## src/rtl/sr_rw_control.sv

```systemverilog
`default_nettype none
// ============================================================================
//  Module      : sr_rw_control
//  Description : Serial shift-register writer with simultaneous readback.
//                Shifts a latched word out on sr_data/sr_clk, samples
//                sr_miso on every sr_clk rising edge, pulses load_sr, then
//                reports completion with a one-cycle done pulse and the
//                captured word on dout.
//  Revision    : 1.0 - initial release
// ============================================================================
module sr_rw_control #(
    parameter int DATA_WIDTH      = 170,
    parameter int CNT_WIDTH       = 8,
    parameter int SHIFT_DIRECTION = 1,
    parameter int CLK_DIV         = 2,
    parameter int LOAD_WIDTH      = 1
) (
    input  logic                  clk,
    input  logic                  rst,
    input  logic                  start,
    input  logic [DATA_WIDTH-1:0] din,
    input  logic                  sr_miso,
    output logic                  sr_clk,
    output logic                  sr_data,
    output logic                  load_sr,
    output logic                  busy,
    output logic                  done,
    output logic [DATA_WIDTH-1:0] dout
);

    // Phase counter spans one full bit period of 2*CLK_DIV clk cycles.
    localparam int c_DIV_W = $clog2(2 * CLK_DIV);
    localparam int c_LD_W  = (LOAD_WIDTH > 1) ? $clog2(LOAD_WIDTH) : 1;

    localparam logic [c_DIV_W-1:0]   c_DIV_RISE  = c_DIV_W'(CLK_DIV - 1);
    localparam logic [c_DIV_W-1:0]   c_DIV_LAST  = c_DIV_W'(2 * CLK_DIV - 1);
    localparam logic [CNT_WIDTH-1:0] c_BIT_LAST  = CNT_WIDTH'(DATA_WIDTH - 1);
    localparam logic [c_LD_W-1:0]    c_LOAD_LAST = c_LD_W'(LOAD_WIDTH - 1);

    localparam logic [1:0] c_S_IDLE  = 2'd0;
    localparam logic [1:0] c_S_SHIFT = 2'd1;
    localparam logic [1:0] c_S_LOAD  = 2'd2;
    localparam logic [1:0] c_S_DONE  = 2'd3;

    logic [1:0]            r_state;
    logic [c_DIV_W-1:0]    r_div;
    logic [CNT_WIDTH-1:0]  r_bit_cnt;
    logic [c_LD_W-1:0]     r_load_cnt;
    // Shadow holds the bits still to be sent, aligned so the next one is
    // always at the outgoing end; it is refilled from din only at start.
    logic [DATA_WIDTH-1:0] r_shadow;
    logic [DATA_WIDTH-1:0] r_cap;

    logic                  w_first_bit;
    logic                  w_next_bit;
    logic [DATA_WIDTH-1:0] w_din_rest;
    logic [DATA_WIDTH-1:0] w_shadow_rest;
    logic [DATA_WIDTH-1:0] w_cap_next;

    // Bit ordering for both the outgoing stream and the captured word.
    generate
        if (SHIFT_DIRECTION != 0) begin : g_msb_first
            assign w_first_bit   = din[DATA_WIDTH-1];
            assign w_din_rest    = din << 1;
            assign w_next_bit    = r_shadow[DATA_WIDTH-1];
            assign w_shadow_rest = r_shadow << 1;
            assign w_cap_next    = (r_cap << 1) | DATA_WIDTH'(sr_miso);
        end else begin : g_lsb_first
            assign w_first_bit   = din[0];
            assign w_din_rest    = din >> 1;
            assign w_next_bit    = r_shadow[0];
            assign w_shadow_rest = r_shadow >> 1;
            assign w_cap_next    = (r_cap >> 1) | (DATA_WIDTH'(sr_miso) << (DATA_WIDTH - 1));
        end
    endgenerate

    // Transaction sequencer: all outputs are registered here.
    always_ff @(posedge clk) begin
        if (rst) begin
            r_state    <= c_S_IDLE;
            r_div      <= '0;
            r_bit_cnt  <= '0;
            r_load_cnt <= '0;
            r_shadow   <= '0;
            r_cap      <= '0;
            sr_clk     <= 1'b0;
            sr_data    <= 1'b0;
            load_sr    <= 1'b0;
            busy       <= 1'b0;
            done       <= 1'b0;
            dout       <= '0;
        end else begin
            case (r_state)
                c_S_IDLE: begin
                    if (start) begin
                        r_shadow  <= w_din_rest;
                        sr_data   <= w_first_bit;
                        sr_clk    <= 1'b0;
                        busy      <= 1'b1;
                        r_div     <= '0;
                        r_bit_cnt <= '0;
                        r_state   <= c_S_SHIFT;
                    end
                end

                c_S_SHIFT: begin
                    if (r_div == c_DIV_LAST) begin
                        r_div  <= '0;
                        sr_clk <= 1'b0;
                        if (r_bit_cnt == c_BIT_LAST) begin
                            r_bit_cnt  <= '0;
                            sr_data    <= 1'b0;
                            load_sr    <= 1'b1;
                            r_load_cnt <= '0;
                            r_state    <= c_S_LOAD;
                        end else begin
                            r_bit_cnt <= r_bit_cnt + CNT_WIDTH'(1);
                            sr_data   <= w_next_bit;
                            r_shadow  <= w_shadow_rest;
                        end
                    end else begin
                        r_div <= r_div + c_DIV_W'(1);
                        // Midpoint of the bit: raise sr_clk and sample the
                        // readback while sr_data is still stable.
                        if (r_div == c_DIV_RISE) begin
                            sr_clk <= 1'b1;
                            r_cap  <= w_cap_next;
                        end
                    end
                end

                c_S_LOAD: begin
                    if (r_load_cnt == c_LOAD_LAST) begin
                        r_load_cnt <= '0;
                        load_sr    <= 1'b0;
                        busy       <= 1'b0;
                        done       <= 1'b1;
                        dout       <= r_cap;
                        r_state    <= c_S_DONE;
                    end else begin
                        r_load_cnt <= r_load_cnt + c_LD_W'(1);
                    end
                end

                c_S_DONE: begin
                    done    <= 1'b0;
                    r_state <= c_S_IDLE;
                end

                default: begin
                    r_state <= c_S_IDLE;
                end
            endcase
        end
    end

endmodule
`default_nettype wire

```

## config.mk

```make
export PLATFORM = ihp-sg13g2
export DESIGN_NAME = sr_rw_control
export DESIGN_NICKNAME = d
export VERILOG_FILES = /design/src/rtl/sr_rw_control.sv
export SDC_FILE = /design/constraint.sdc
export NUM_CORES = 1
export LEC_CHECK = 0
export BUFFER_PORTS_ARGS = -buffer_cell sg13g2_buf_2
export CAP_MARGIN = 20
export CORE_AREA = 24 24 304 307
export DETAILED_ROUTE_END_ITERATION = 8
export DIE_AREA = 0 0 328 331
export PLACE_DENSITY_LB_ADDON = 0.3
export SLEW_MARGIN = 15
export SYNTH_ARGS = -nofsm -noshare
export SYNTH_HDL_FRONTEND = slang
export SYNTH_SLANG_ARGS = --single-unit
```

## constraint.sdc

```tcl
create_clock -name clk -period 1.4 [get_ports clk]
set_input_delay 0 -clock clk [delete_from_list [all_inputs] [get_ports clk]]
set_output_delay 0 -clock clk [all_outputs]
set_load 0.05 [all_outputs]
```

==> flow_metrics.py, run 1 <==
metrics = {
    "route": {
        "num_vias": 22775,
        "drt_iter0_drc": 1710,
        "drc": 0,
        "metal3WireLength_um": 43100,
        "dr.pass1.iters": 5,
        "via_per_inst": 5.88,
        "wl_metal2_um": 58000,
        "dr_wl_metal4_um": 6520,
        "avgRoutedWirePerCell_um": 27.8,
        "drt.antenna.violating_nets": 0,
        "routed_wl_um": 108000,
    },
    "critical_path": {
        "worstSetupPathType": "flop to flop",
        "r2r_cells": 7,
        "cp-start-kind": "flop",
        "max_stage_delay_ns": 0.25,
        "timing.rr.end": "r_shadow[162]",
        "regToRegSetupSlack_ns": 0.008,
        "path_cells": "buf_4 > buf_1 > buf_2 > buf_2 > buf_1 > o21ai_1 > a221oi_1",
        "cp-end-kind": "flop",
        "cp_slowest_cell": "a221oi_1",
        "worst_ep_required_time_ns": 1.55,
        "crit_buf_inv": 5,
        "critPathMaxFanout": 8,
        "rr_startpoint": "r_state[0]",
        "path_delay_family": "buffers and inverters",
        "arrival_ns": 1.54,
    },
    "timing": {
        "fmax_mhz": 719,
        "setup_slack_ns": 0.00846,
        "rsz0062_at_grt": "yes",
        "drv_fanout": 1,
        "finClkSkew_ns": 0.00791,
        "setup_tns_ns": 0,
        "hold_viol": 0,
        "fin_crit_sh_pct": 99.4,
        "setup_viol_count_final": 0,
        "relSlewSlack_pct": 86.9,
        "fin_crit_ns": 1.39,
        "drv_slew": 0,
        "tightest_slew_ns": 0.328,
    },
    "hold_path": {
        "min-delay-start": "rst",
        "worstHoldPathCells": 3,
        "worstHoldPathType": "input port to flop",
        "holdPathEnd": "dout[153]",
    },
    "logic_synthesis": {
        "synthCells": 2556,
        "ys_types": 29,
        "ys_top_cells_by_count": "nand2_1, dfrbpq_1, a21oi_1, nor2_1, o21ai_1",
        "yosysMostFrequentCell": "nand2_1",
        "synth_area_leader_cell": "dfrbpq_1",
        "syn_area_per_cell_um2": 17.3,
        "synth_area_um2": 44100,
        "yosysTopAreaCellShare_pct": 58.4,
        "ys.flop_type": "dfrbpq_1",
        "synthTopCellsByArea": "dfrbpq_1, nand2_1, a21oi_1, a221oi_1, o21ai_1",
        "yosysWarnings": 1,
        "synth.ff_latch_count": 526,
        "yosysSeqAreaShare_pct": 58.4,
    },
    "global_routing": {
        "busiest_layer": "Metal2",
        "antenna_found_initial": 0,
        "grtUsagemetal3_pct": 18.0,
        "grt_usage_pct": 12.7,
        "grtUsagemetal2_pct": 33.7,
        "use_metal4_pct": 1.01,
        "grt_pass1_wl_um": 164000,
        "gr-total-overflow": 0,
        "grt_pass1_vias": 22644,
        "grt_start_max_net_pins": 17,
    },
    "cts": {
        "clk_path_buf_depth": 3,
        "cts_buffers": 83,
        "root_buffer": "buf_16",
        "cts.htree.levels": 4,
        "cts_tree": "built",
        "cts_sinks": 526,
        "cts.reportedPaths.clkPinSlew_ns": 0.03,
        "clk_latency_ns": 0.33,
    },
    "place": {
        "pre_cts_ws_ns": -0.00151,
        "portBuffers": 348,
        "dpl_cell_area_um2": 52000,
        "dp_hpwl_um": 74200,
        "gp_congestion": 0.565,
    },
    "outcome": {
        "violations": "fanout limit",
        "status": "finished, violations left",
    },
    "finish": {
        "finalInstanceArea_um2": 59400,
        "area_growth_pct": 34.7,
        "fin_util_pct": 75.9,
        "final_nets": 4032,
        "num_antenna_cells": 0,
        "final_layout_size_suffix_gt1_share_pct": 14.9,
    },
    "floorplan": {
        "die_h_um": 331,
        "ios": 349,
        "tap_cells": 0,
        "initial_utilization_pct": 56.4,
        "die_area_um2": 109000,
        "die_w_um": 328,
        "core_um2": 78300,
        "rows": 74,
    },
    "power": {
        "peakVddDrop_mv": 17.1,
        "power.density_nw_per_um2": 642,
        "total_power_mw": 38.1,
        "p_leak_nw": 1660,
    },
    "run": {
        "maxCapViolCount": 0,
    },
}
[state kept, by name, summed over array words and instances, names as in the netlist, 2 cells and up]
name,count
r_state,2
r_div,2
r_bit_cnt,8
dout,170
r_cap,170
r_shadow,169
[logic make-up after synthesis]
kind of cell | share of synthesized area, %
flip-flops | 58.4
XOR/XNOR | 0.0329
other | 0.0165
AND/OR/NAND/NOR | 18.6
buffers and inverters | 6.28
multiplexers | 0.123
AO/OA/AOI/OAI | 16.5
[per-layer routing]
layer   up-vias  share of wire, %
Metal1    11209                 -
Metal2    10607                54
Metal3      933                40
Metal4       26               6.1
Metal5        -              0.11
[area by class of cell]
class                      instances  area (um^2)
sequential                       526        25800
fill                            3052        18900
multi-input combinational       1778        15600
timing repair buffer             938         9800
clock buffer                      97         4400
tie                              526         3820
inverter                           5         29.0
clock inverter                     1         7.26
[how the worst max path moves through the flow]
| stage | from | endpoint | slack [ns] | cells past startpoint |
|---|---|---|---|---|
| 4_1_cts | r_bit_cnt[7] | r_shadow[124] | 0.004 | 6 |
| 6_report | r_state[0] | r_shadow[162] | 0.008 | 7 |
| 2_1_floorplan | r_bit_cnt[0] | r_shadow[100] | 0.19 | 9 |
| 5_1_grt | r_bit_cnt[2] | r_shadow[94] | -0.03 | 8 |
| 3_5_place_dp | r_state[0] | dout[73] | -0.002 | 7 |
| 3_3_place_gp | r_state[0] | dout[73] | 0.03 | 7 |
[tightest hold or removal path: cells and delay by family]
kind	cells	cell delay [ns]
buffers and inverters	2	0.45
AO/OA/AOI/OAI	1	0.04
[repair_timing]
item                                    4_1_cts  5_1_grt
hold endpoints to repair                    175        0
endpoints found under the setup margin        1      129
gates resized for setup                       1       32
hold buffers                                173        0
setup buffers                                 0        6
pin swaps                                     0        5
gates cloned                                  0        0
[cells in the final DEF, fill, tap and decap left out, types with 170 or more instances in the layout]
cell type      count
a21oi_1          349
a221oi_1         170
buf_1            297
buf_2            405
dfrbpq_1         524
dlygate4sd3_1    173
nand2_1          687
nand2b_1         174
nor2_1           175
o21ai_1          175
tiehi            526
[where the power goes]
group	switching (mW)	total, mW	internal [mW]
Clock	4.73	14.8	10.0
Combinational	1.31	2.35	1.04
Sequential	0.150	21.0	20.9
Total	6.19	38.1	32.0
[through the flow]
| stage | hold slack [ns] | cells |
|---|---|---|
| finish | 0.203 | 3871 |
| global route | 0.154 | 3871 |
| global placement | 0.160 | 3594 |
| detailed placement | 0.157 | 3594 |
| CTS | 0.141 | 3865 |
| floorplan | 0.106 | 3081 |
Power figures use the tool's default switching activity.
==> inputs of run 2 (changes only) <==
--- a/config.mk
+++ b/config.mk
@@ -7,9 +7,11 @@
 export LEC_CHECK = 0
 export BUFFER_PORTS_ARGS = -buffer_cell sg13g2_buf_2
 export CAP_MARGIN = 20
-export CORE_AREA = 24 24 304 307
+export CELL_PAD_IN_SITES_DETAIL_PLACEMENT = 1
+export CELL_PAD_IN_SITES_GLOBAL_PLACEMENT = 1
+export CORE_AREA = 24 24 335 338
 export DETAILED_ROUTE_END_ITERATION = 8
-export DIE_AREA = 0 0 328 331
+export DIE_AREA = 0 0 359 362
 export PLACE_DENSITY_LB_ADDON = 0.3
 export SLEW_MARGIN = 15
 export SYNTH_ARGS = -nofsm -noshare
==> run 2 against run 1 <==
  * The run still ends with fanout limit unresolved
  * Non-clock buffer count rose by 4
  * Sequential power about the same
  * Via count shrank 1.8%
  * Clock power about the same
  * Worst hold slack better by 0.035 ns
  * Clock-buffer cell count stayed put
  * Combinational power rose by 4%
  * Critical endpoint is now r_shadow[87]
  * Largest power group unchanged
  * Highest routed layer unchanged
==> flow_metrics.py, run 2 (synthesis gave the netlist of run 1 again) <==
metrics = {
    "place": {
        "portBuffers": 348,
        "place_inst": 3599,
        "dp_hpwl_um": 82600,
        "gp_congestion": 0.564,
    },
    "floorplan": {
        "core_um2": 96300,
        "die_w_um": 359,
        "tap_cells": 0,
        "rows": 82,
        "die_h_um": 362,
        "initial_utilization_pct": 45.8,
        "ios": 349,
        "die_area_um2": 130000,
    },
    "cts": {
        "cts_sinks": 526,
        "cts_buffers": 83,
        "cts_tree": "built",
        "root_buffer": "buf_16",
        "cts.reportedPaths.clkPinSlew_ns": 0.03,
        "cts.htree.levels": 4,
        "clk_path_buf_depth": 3,
        "clk_latency_ns": 0.34,
    },
    "timing": {
        "drv_fanout": 1,
        "rsz0062_at_grt": "yes",
        "fmax_mhz": 741,
        "fin_crit_sh_pct": 96.4,
        "relSlewSlack_pct": 87.7,
        "setup_viol_count_final": 0,
        "tightest_slew_ns": 0.307,
        "finClkSkew_ns": 0.0101,
        "hold_viol": 0,
        "drv_slew": 0,
        "fin_crit_ns": 1.35,
    },
    "critical_path": {
        "critPathMaxFanout": 8,
        "crit_top_cell": "buf_1",
        "r2r_cells": 6,
        "path_delay_family": "buffers and inverters",
        "cp-start-kind": "flop",
        "path_cells": "buf_2 > buf_8 > buf_1 > buf_1 > o21ai_1 > a221oi_1",
        "worst_ep_required_time_ns": 1.55,
        "cp_slowest_cell": "a221oi_1",
        "rr_startpoint": "r_state[0]",
        "arrival_ns": 1.50,
        "cp-end-kind": "flop",
        "worstSetupPathType": "flop to flop",
        "crit_buf_inv": 4,
        "timing.rr.end": "r_shadow[87]",
        "regToRegSetupSlack_ns": 0.05,
        "max_stage_delay_ns": 0.26,
    },
    "route": {
        "via_per_inst": 5.77,
        "avgRoutedWirePerCell_um": 31.2,
        "drt.antenna.violating_nets": 0,
        "metal3WireLength_um": 54600,
        "dr.pass1.iters": 5,
        "num_vias": 22361,
        "drt_iter0_drc": 1277,
        "dr_wl_metal4_um": 3590,
        "drc": 0,
        "routed_wl_um": 121000,
        "wl_metal2_um": 62500,
    },
    "finish": {
        "final_layout_size_suffix_gt1_share_pct": 15.3,
        "num_antenna_cells": 0,
        "final_nets": 4036,
        "finalNonFillerCells": 3875,
        "layout_commonest_cell": "nand2_1",
        "fillers": 6187,
        "multiInputGateArea_um2": 15600,
        "register_area_um2": 25800,
        "area_growth_pct": 34.9,
        "final_cell_mix": "nand2_1, tiehi, dfrbpq_1",
        "reg_top3": "dout: 170 flops, r_cap: 170 flops, r_shadow: 169 flops",
    },
    "global_routing": {
        "grt_pass1_wl_um": 182000,
        "gr-total-overflow": 0,
        "grt_start_max_net_pins": 17,
        "antenna_found_initial": 0,
        "grt_pass1_vias": 23916,
        "grt_usage_pct": 11.9,
    },
    "outcome": {
        "violations": "fanout limit",
        "status": "finished, violations left",
    },
    "run": {
        "maxCapViolCount": 0,
    },
    "power": {
        "clkPwrFrac_pct": 38.8,
        "total_power_mw": 38.4,
        "power_switching_share_pct": 16.7,
        "p_switching_mw": 6.41,
        "combPwrFrac_pct": 6.4,
        "peakVddDrop_mv": 46.2,
        "seq_power_share_pct": 54.8,
        "power.density_nw_per_um2": 645,
        "power.internal_mw": 32.0,
        "p_leak_nw": 2290,
    },
    "hold_path": {
        "worstHoldPathType": "input port to flop",
        "worstHoldPathCells": 4,
        "holdPathEnd": "r_cap[0]",
        "min-delay-start": "sr_miso",
    },
}
==> run 2: changes by cell type in the layout (fill, tap and decap cells not counted), sizes merged <==
| cell | previous run | this run |
|---|---|---|
| buf | 862 | 866 |
==> run 2: through the flow <==
step | util [%] | worst slack [ns] | cell area (um^2) | setup TNS [ns] | hold WS, ns
floorplan | - | 0.191 | 47900 | 0 | 0.106
global placement | 54.1 | 0.0724 | 52100 | 0 | 0.181
detailed placement | 54.2 | -0.0113 | 52100 | -0.0176 | 0.185
CTS | 61.7 | 0.00791 | 59400 | 0 | 0.174
global route | 61.8 | -0.0201 | 59500 | -0.0275 | 0.204
finish | 61.8 | 0.0506 | 59500 | 0 | 0.238
==> run 2: worst reg2reg max path, delay by kind of cell (launching register included) <==
family	cells	stage delay (ns)
compound gates	2	0.38
flops	1	0.21
buf+inv	4	0.58
==> run 2: layer usage <==
layer / up-vias / GRT usage, % / share of wire [%]
Metal1: 11244 / - / -
Metal2: 10550 / 28.8 / 52
Metal3: 562 / 19.4 / 45
Metal4: 5 / 0.283 / 3.0
Metal5: - / 0 / 0.040
==> run 2: layout make-up <==
| class | count | area share, % |
|---|---|---|
| sequential | 526 | 43.3 |
| multi-input combinational | 1778 | 26.2 |
| clock buffer | 97 | 7.39 |
| inverter | 5 | 0.0488 |
| timing repair buffer | 942 | 16.7 |
| tie | 526 | 6.41 |
| clock inverter | 1 | 0.0122 |
==> run 2: worst max path at each step <==
stage                 start            end  slack [ns]  cells after the start
2_1_floorplan  r_bit_cnt[0]  r_shadow[100]        0.19                      9
3_3_place_gp     r_state[0]      dout[136]        0.07                      6
3_5_place_dp     r_state[0]     r_cap[156]       -0.01                      8
4_1_cts          r_state[0]      dout[135]       0.008                      6
5_1_grt            r_div[0]  r_shadow[115]       -0.02                      7
6_report         r_state[0]   r_shadow[87]        0.05                      6
==> run 2: power groups by stage <==
stage / clock network [mW] / registers (mW) / logic [mW]
2_1_floorplan: 0 / 21.1 / 1.30
3_3_place_gp: 0 / 21.1 / 1.83
3_5_place_dp: 0 / 21.2 / 1.91
4_1_cts: 15.0 / 21.0 / 2.24
5_1_grt: 15.6 / 21.0 / 2.66
6_report: 14.9 / 21.0 / 2.45
==> run 2: timing repair <==
item	CTS	global route
pin swaps	0	4
hold buffers	173	0
setup endpoints to repair	8	194
resized for setup	0	42
setup buffers	2	3
hold endpoints to repair	176	0
==> inputs of run 3 (changes only) <==
==> config.mk (replaced) <==
export PLATFORM = ihp-sg13g2
export DESIGN_NAME = sr_rw_control
export DESIGN_NICKNAME = d
export VERILOG_FILES = /design/src/rtl/sr_rw_control.sv
export SDC_FILE = /design/constraint.sdc
export NUM_CORES = 1
export LEC_CHECK = 0
export ABC_AREA = 1
export BUFFER_PORTS_ARGS = -buffer_cell sg13g2_buf_2
export CAP_MARGIN = 20
export CELL_PAD_IN_SITES_DETAIL_PLACEMENT = 0
export CELL_PAD_IN_SITES_GLOBAL_PLACEMENT = 2
export CORE_AREA = 24 24 365 368
export DETAILED_ROUTE_END_ITERATION = 8
export DIE_AREA = 0 0 389 392
export PLACE_DENSITY_LB_ADDON = 0.3
export SYNTH_ARGS = -nofsm -noshare
export SYNTH_HDL_FRONTEND = slang
export SYNTH_SLANG_ARGS = --single-unit
==> run 3 against run 2 <==
  * The flow still finishes with violations (fanout limit)
  * Utilization decreased by 9.5 points
  * Non-clock buffer count decreased by 39
  * Critical path depth increased by 3
  * Die area increased by 17%
  * Routed wire length decreased by 23%
  * Clock power about the same
  * Clock-buffer cell count unchanged
  * Sequential power increased by 8%
  * Flip-flop and latch count unchanged
  * Critical path type unchanged
  * Largest cell class unchanged
==> flow_metrics.py, run 3 <==
metrics = {
    "place": {
        "dp_hpwl_um": 72700,
        "portBuffers": 348,
        "pre_cts_ws_ns": -0.0701,
        "gp_congestion": 0.541,
        "place_inst": 3567,
    },
    "route": {
        "drt.antenna.violating_nets": 0,
        "num_vias": 19667,
        "via_per_inst": 5.12,
        "dr.pass1.iters": 5,
        "avgRoutedWirePerCell_um": 24.1,
        "routed_wl_um": 92700,
        "drc": 0,
        "drt_iter0_drc": 777,
    },
    "timing": {
        "hold_viol": 0,
        "setup_tns_ns": 0,
        "whs_ns": 0.0221,
        "fin_crit_sh_pct": 92.5,
        "relSlewSlack_pct": 88.9,
        "fmax_mhz": 772,
        "drv_fanout": 1,
        "finClkSkew_ns": 0.0100,
        "drv_slew": 0,
        "setup_viol_count_final": 0,
        "fin_crit_ns": 1.30,
        "tightest_slew_ns": 0.278,
        "setup_slack_ns": 0.104,
    },
    "critical_path": {
        "worstSetupPathType": "flop to flop",
        "crit_top_cell": "buf_4",
        "rr_startpoint": "r_state[0]",
        "cp_slowest_cell": "dfrbpq_1",
        "worst_ep_required_time_ns": 1.60,
        "crit_start": "r_state[0]",
        "path_cells": "inv_2 > nor2_2 > nand3_1 > buf_4 > buf_4 > buf_1 > buf_2 > o21ai_1 > a21oi_1",
        "cp-end-kind": "flop",
        "r2r_cells": 9,
        "critPathMaxFanout": 7,
        "max_stage_delay_ns": 0.22,
        "cp-start-kind": "flop",
        "arrival_ns": 1.49,
    },
    "hold_path": {
        "worstHoldPathCells": 5,
        "worstHoldPathType": "input port to flop",
        "min-delay-start": "din[9]",
    },
    "cts": {
        "cts_buffers": 83,
        "cts.htree.levels": 4,
        "clk_path_buf_depth": 3,
        "root_buffer": "buf_16",
        "cts_tree": "built",
        "cts_sinks": 526,
        "clk_latency_ns": 0.34,
        "cts.reportedPaths.clkPinSlew_ns": 0.03,
    },
    "logic_synthesis": {
        "synth_area_leader_cell": "dfrbpq_1",
        "synthCells": 2531,
        "synth.ff_latch_count": 526,
        "ys_top_cells_by_count": "dfrbpq_1, a21oi_1, o21ai_1, nor2_2, inv_1",
        "synth_xor_area_share_pct": 0,
        "synth_comb_area_leader": "compound AO/OA/AOI/OAI gates",
        "yosys.area_share.simple_pct": 12.2,
        "yosysMostFrequentCell": "dfrbpq_1",
        "synth_compound_area_share_pct": 22.5,
        "synth_area_um2": 46100,
        "yosysWarnings": 1,
        "synthTopCellsByArea": "dfrbpq_1, a21oi_1, nor2_2, o21ai_1, a21oi_2",
        "yosysTopAreaCellShare_pct": 55.9,
        "synthMuxAreaShare_pct": 0,
        "yosysSeqAreaShare_pct": 55.9,
        "syn_area_per_cell_um2": 18.2,
        "ys_types": 24,
        "ys.flop_type": "dfrbpq_1",
    },
    "floorplan": {
        "die_area_um2": 152000,
        "ios": 349,
        "initial_utilization_pct": 39.8,
        "tap_cells": 0,
        "rows": 90,
        "die_h_um": 392,
        "core_um2": 116000,
        "die_w_um": 389,
    },
    "power": {
        "power.density_nw_per_um2": 712,
        "peakVddDrop_mv": 19.5,
        "seq_power_share_pct": 52.3,
        "p_leak_nw": 3870,
        "power_switching_share_pct": 20.2,
        "p_switching_mw": 8.71,
        "clkPwrFrac_pct": 34.3,
        "power.internal_mw": 34.5,
        "combPwrFrac_pct": 13.4,
    },
    "run": {
        "maxCapViolCount": 0,
    },
    "global_routing": {
        "grt_start_max_net_pins": 17,
        "grt_usage_pct": 7.83,
        "grt_pass1_vias": 21333,
        "grt_pass1_wl_um": 144000,
        "antenna_found_initial": 0,
        "gr-total-overflow": 0,
    },
    "finish": {
        "num_antenna_cells": 0,
        "final_nets": 4002,
        "final_cell_mix": "dfrbpq_1, tiehi, a21oi_1",
        "reg_top3": "dout: 170 flops, r_cap: 170 flops, r_shadow: 169 flops",
        "finalNonFillerCells": 3841,
        "fillers": 6478,
        "final_layout_size_suffix_gt1_share_pct": 28.4,
        "area_growth_pct": 31.6,
    },
    "outcome": {
        "violations": "fanout limit",
        "status": "finished, violations left",
    },
}
[run 3: cell types whose count changed after synthesis, moves of 172 or more]
cell	before	now
inv_1	4	183
o21ai_1	175	348
nand2_1	688	21
nor2_2	1	333
a21oi_1	349	522
nand2b_1	174	2
[run 3: final cells by class]
cell class                 count  area, um^2  area share, %
clock buffer                  97        4400           7.25
clock inverter                 1        7.26         0.0120
inverter                     185        1010           1.67
multi-input combinational   1603       16000           26.4
sequential                   526       25800           42.4
tie                          526        3820           6.29
timing repair buffer         903        9700           16.0
[run 3: kinds of logic (layout without fill, tap and decap cells)]
group | Yosys count | count (layout)
AOI/OAI and AO/OA | 1040 | 1040
and+or+nand+nor | 563 | 563
DFF | 526 | 526
buffers and inverters | 401 | 1186
other | 1 | 526
[run 3: stage by stage]
step,power (mW),utilization [%],area [um^2]
5_1_grt,44.7,52.4,60700
6_report,43.2,52.4,60700
2_1_floorplan,27.1,-,49900
3_3_place_gp,28.2,46.1,53400
4_1_cts,43.5,52.3,60700
3_5_place_dp,28.3,46.1,53400
[run 3: worst paths after layout]
path	endpoint	slack, ns
worst max-delay path	r_cap[122]	0.10
worst min register to register	r_shadow[1]	0.30
worst min-delay path	r_shadow[10]	0.02
worst max register to register	r_cap[122]	0.10
[run 3: power groups by stage]
| stage | clock (mW) | sequential (mW) | combinational [mW] |
|---|---|---|---|
| 6_report | 14.8 | 22.6 | 5.79 |
| 3_3_place_gp | 0 | 22.8 | 5.41 |
| 4_1_cts | 15.1 | 22.6 | 5.83 |
| 3_5_place_dp | 0 | 22.8 | 5.49 |
| 5_1_grt | 15.6 | 22.7 | 6.38 |
| 2_1_floorplan | 0 | 23.2 | 3.91 |
[run 3: per-layer routing]
| metal | vias up | global-route usage (%) | wire, um |
|---|---|---|---|
| Metal5 | - | 0 | 3 |
| Metal2 | 8584 | 18.9 | 50300 |
| Metal3 | 102 | 13.0 | 41900 |
| Metal4 | 2 | 0.0411 | 514 |
| Metal1 | 10979 | - | - |
[run 3: critical path, delay by kind of cell (launching register included)]
family                 cells  cell delay [ns]
AO/OA/AOI/OAI              2             0.20
AND/OR/NAND/NOR            2             0.19
buffers and inverters      5             0.54
flip-flops                 1             0.22
[run 3: repair_timing]
item                       in CTS  in global routing
pin swaps                       2                  1
gates resized for setup         2                  3
setup endpoints to repair      79                 17
hold buffers                  172                  0
setup buffers                   3                  1
hold endpoints to repair      175                  0
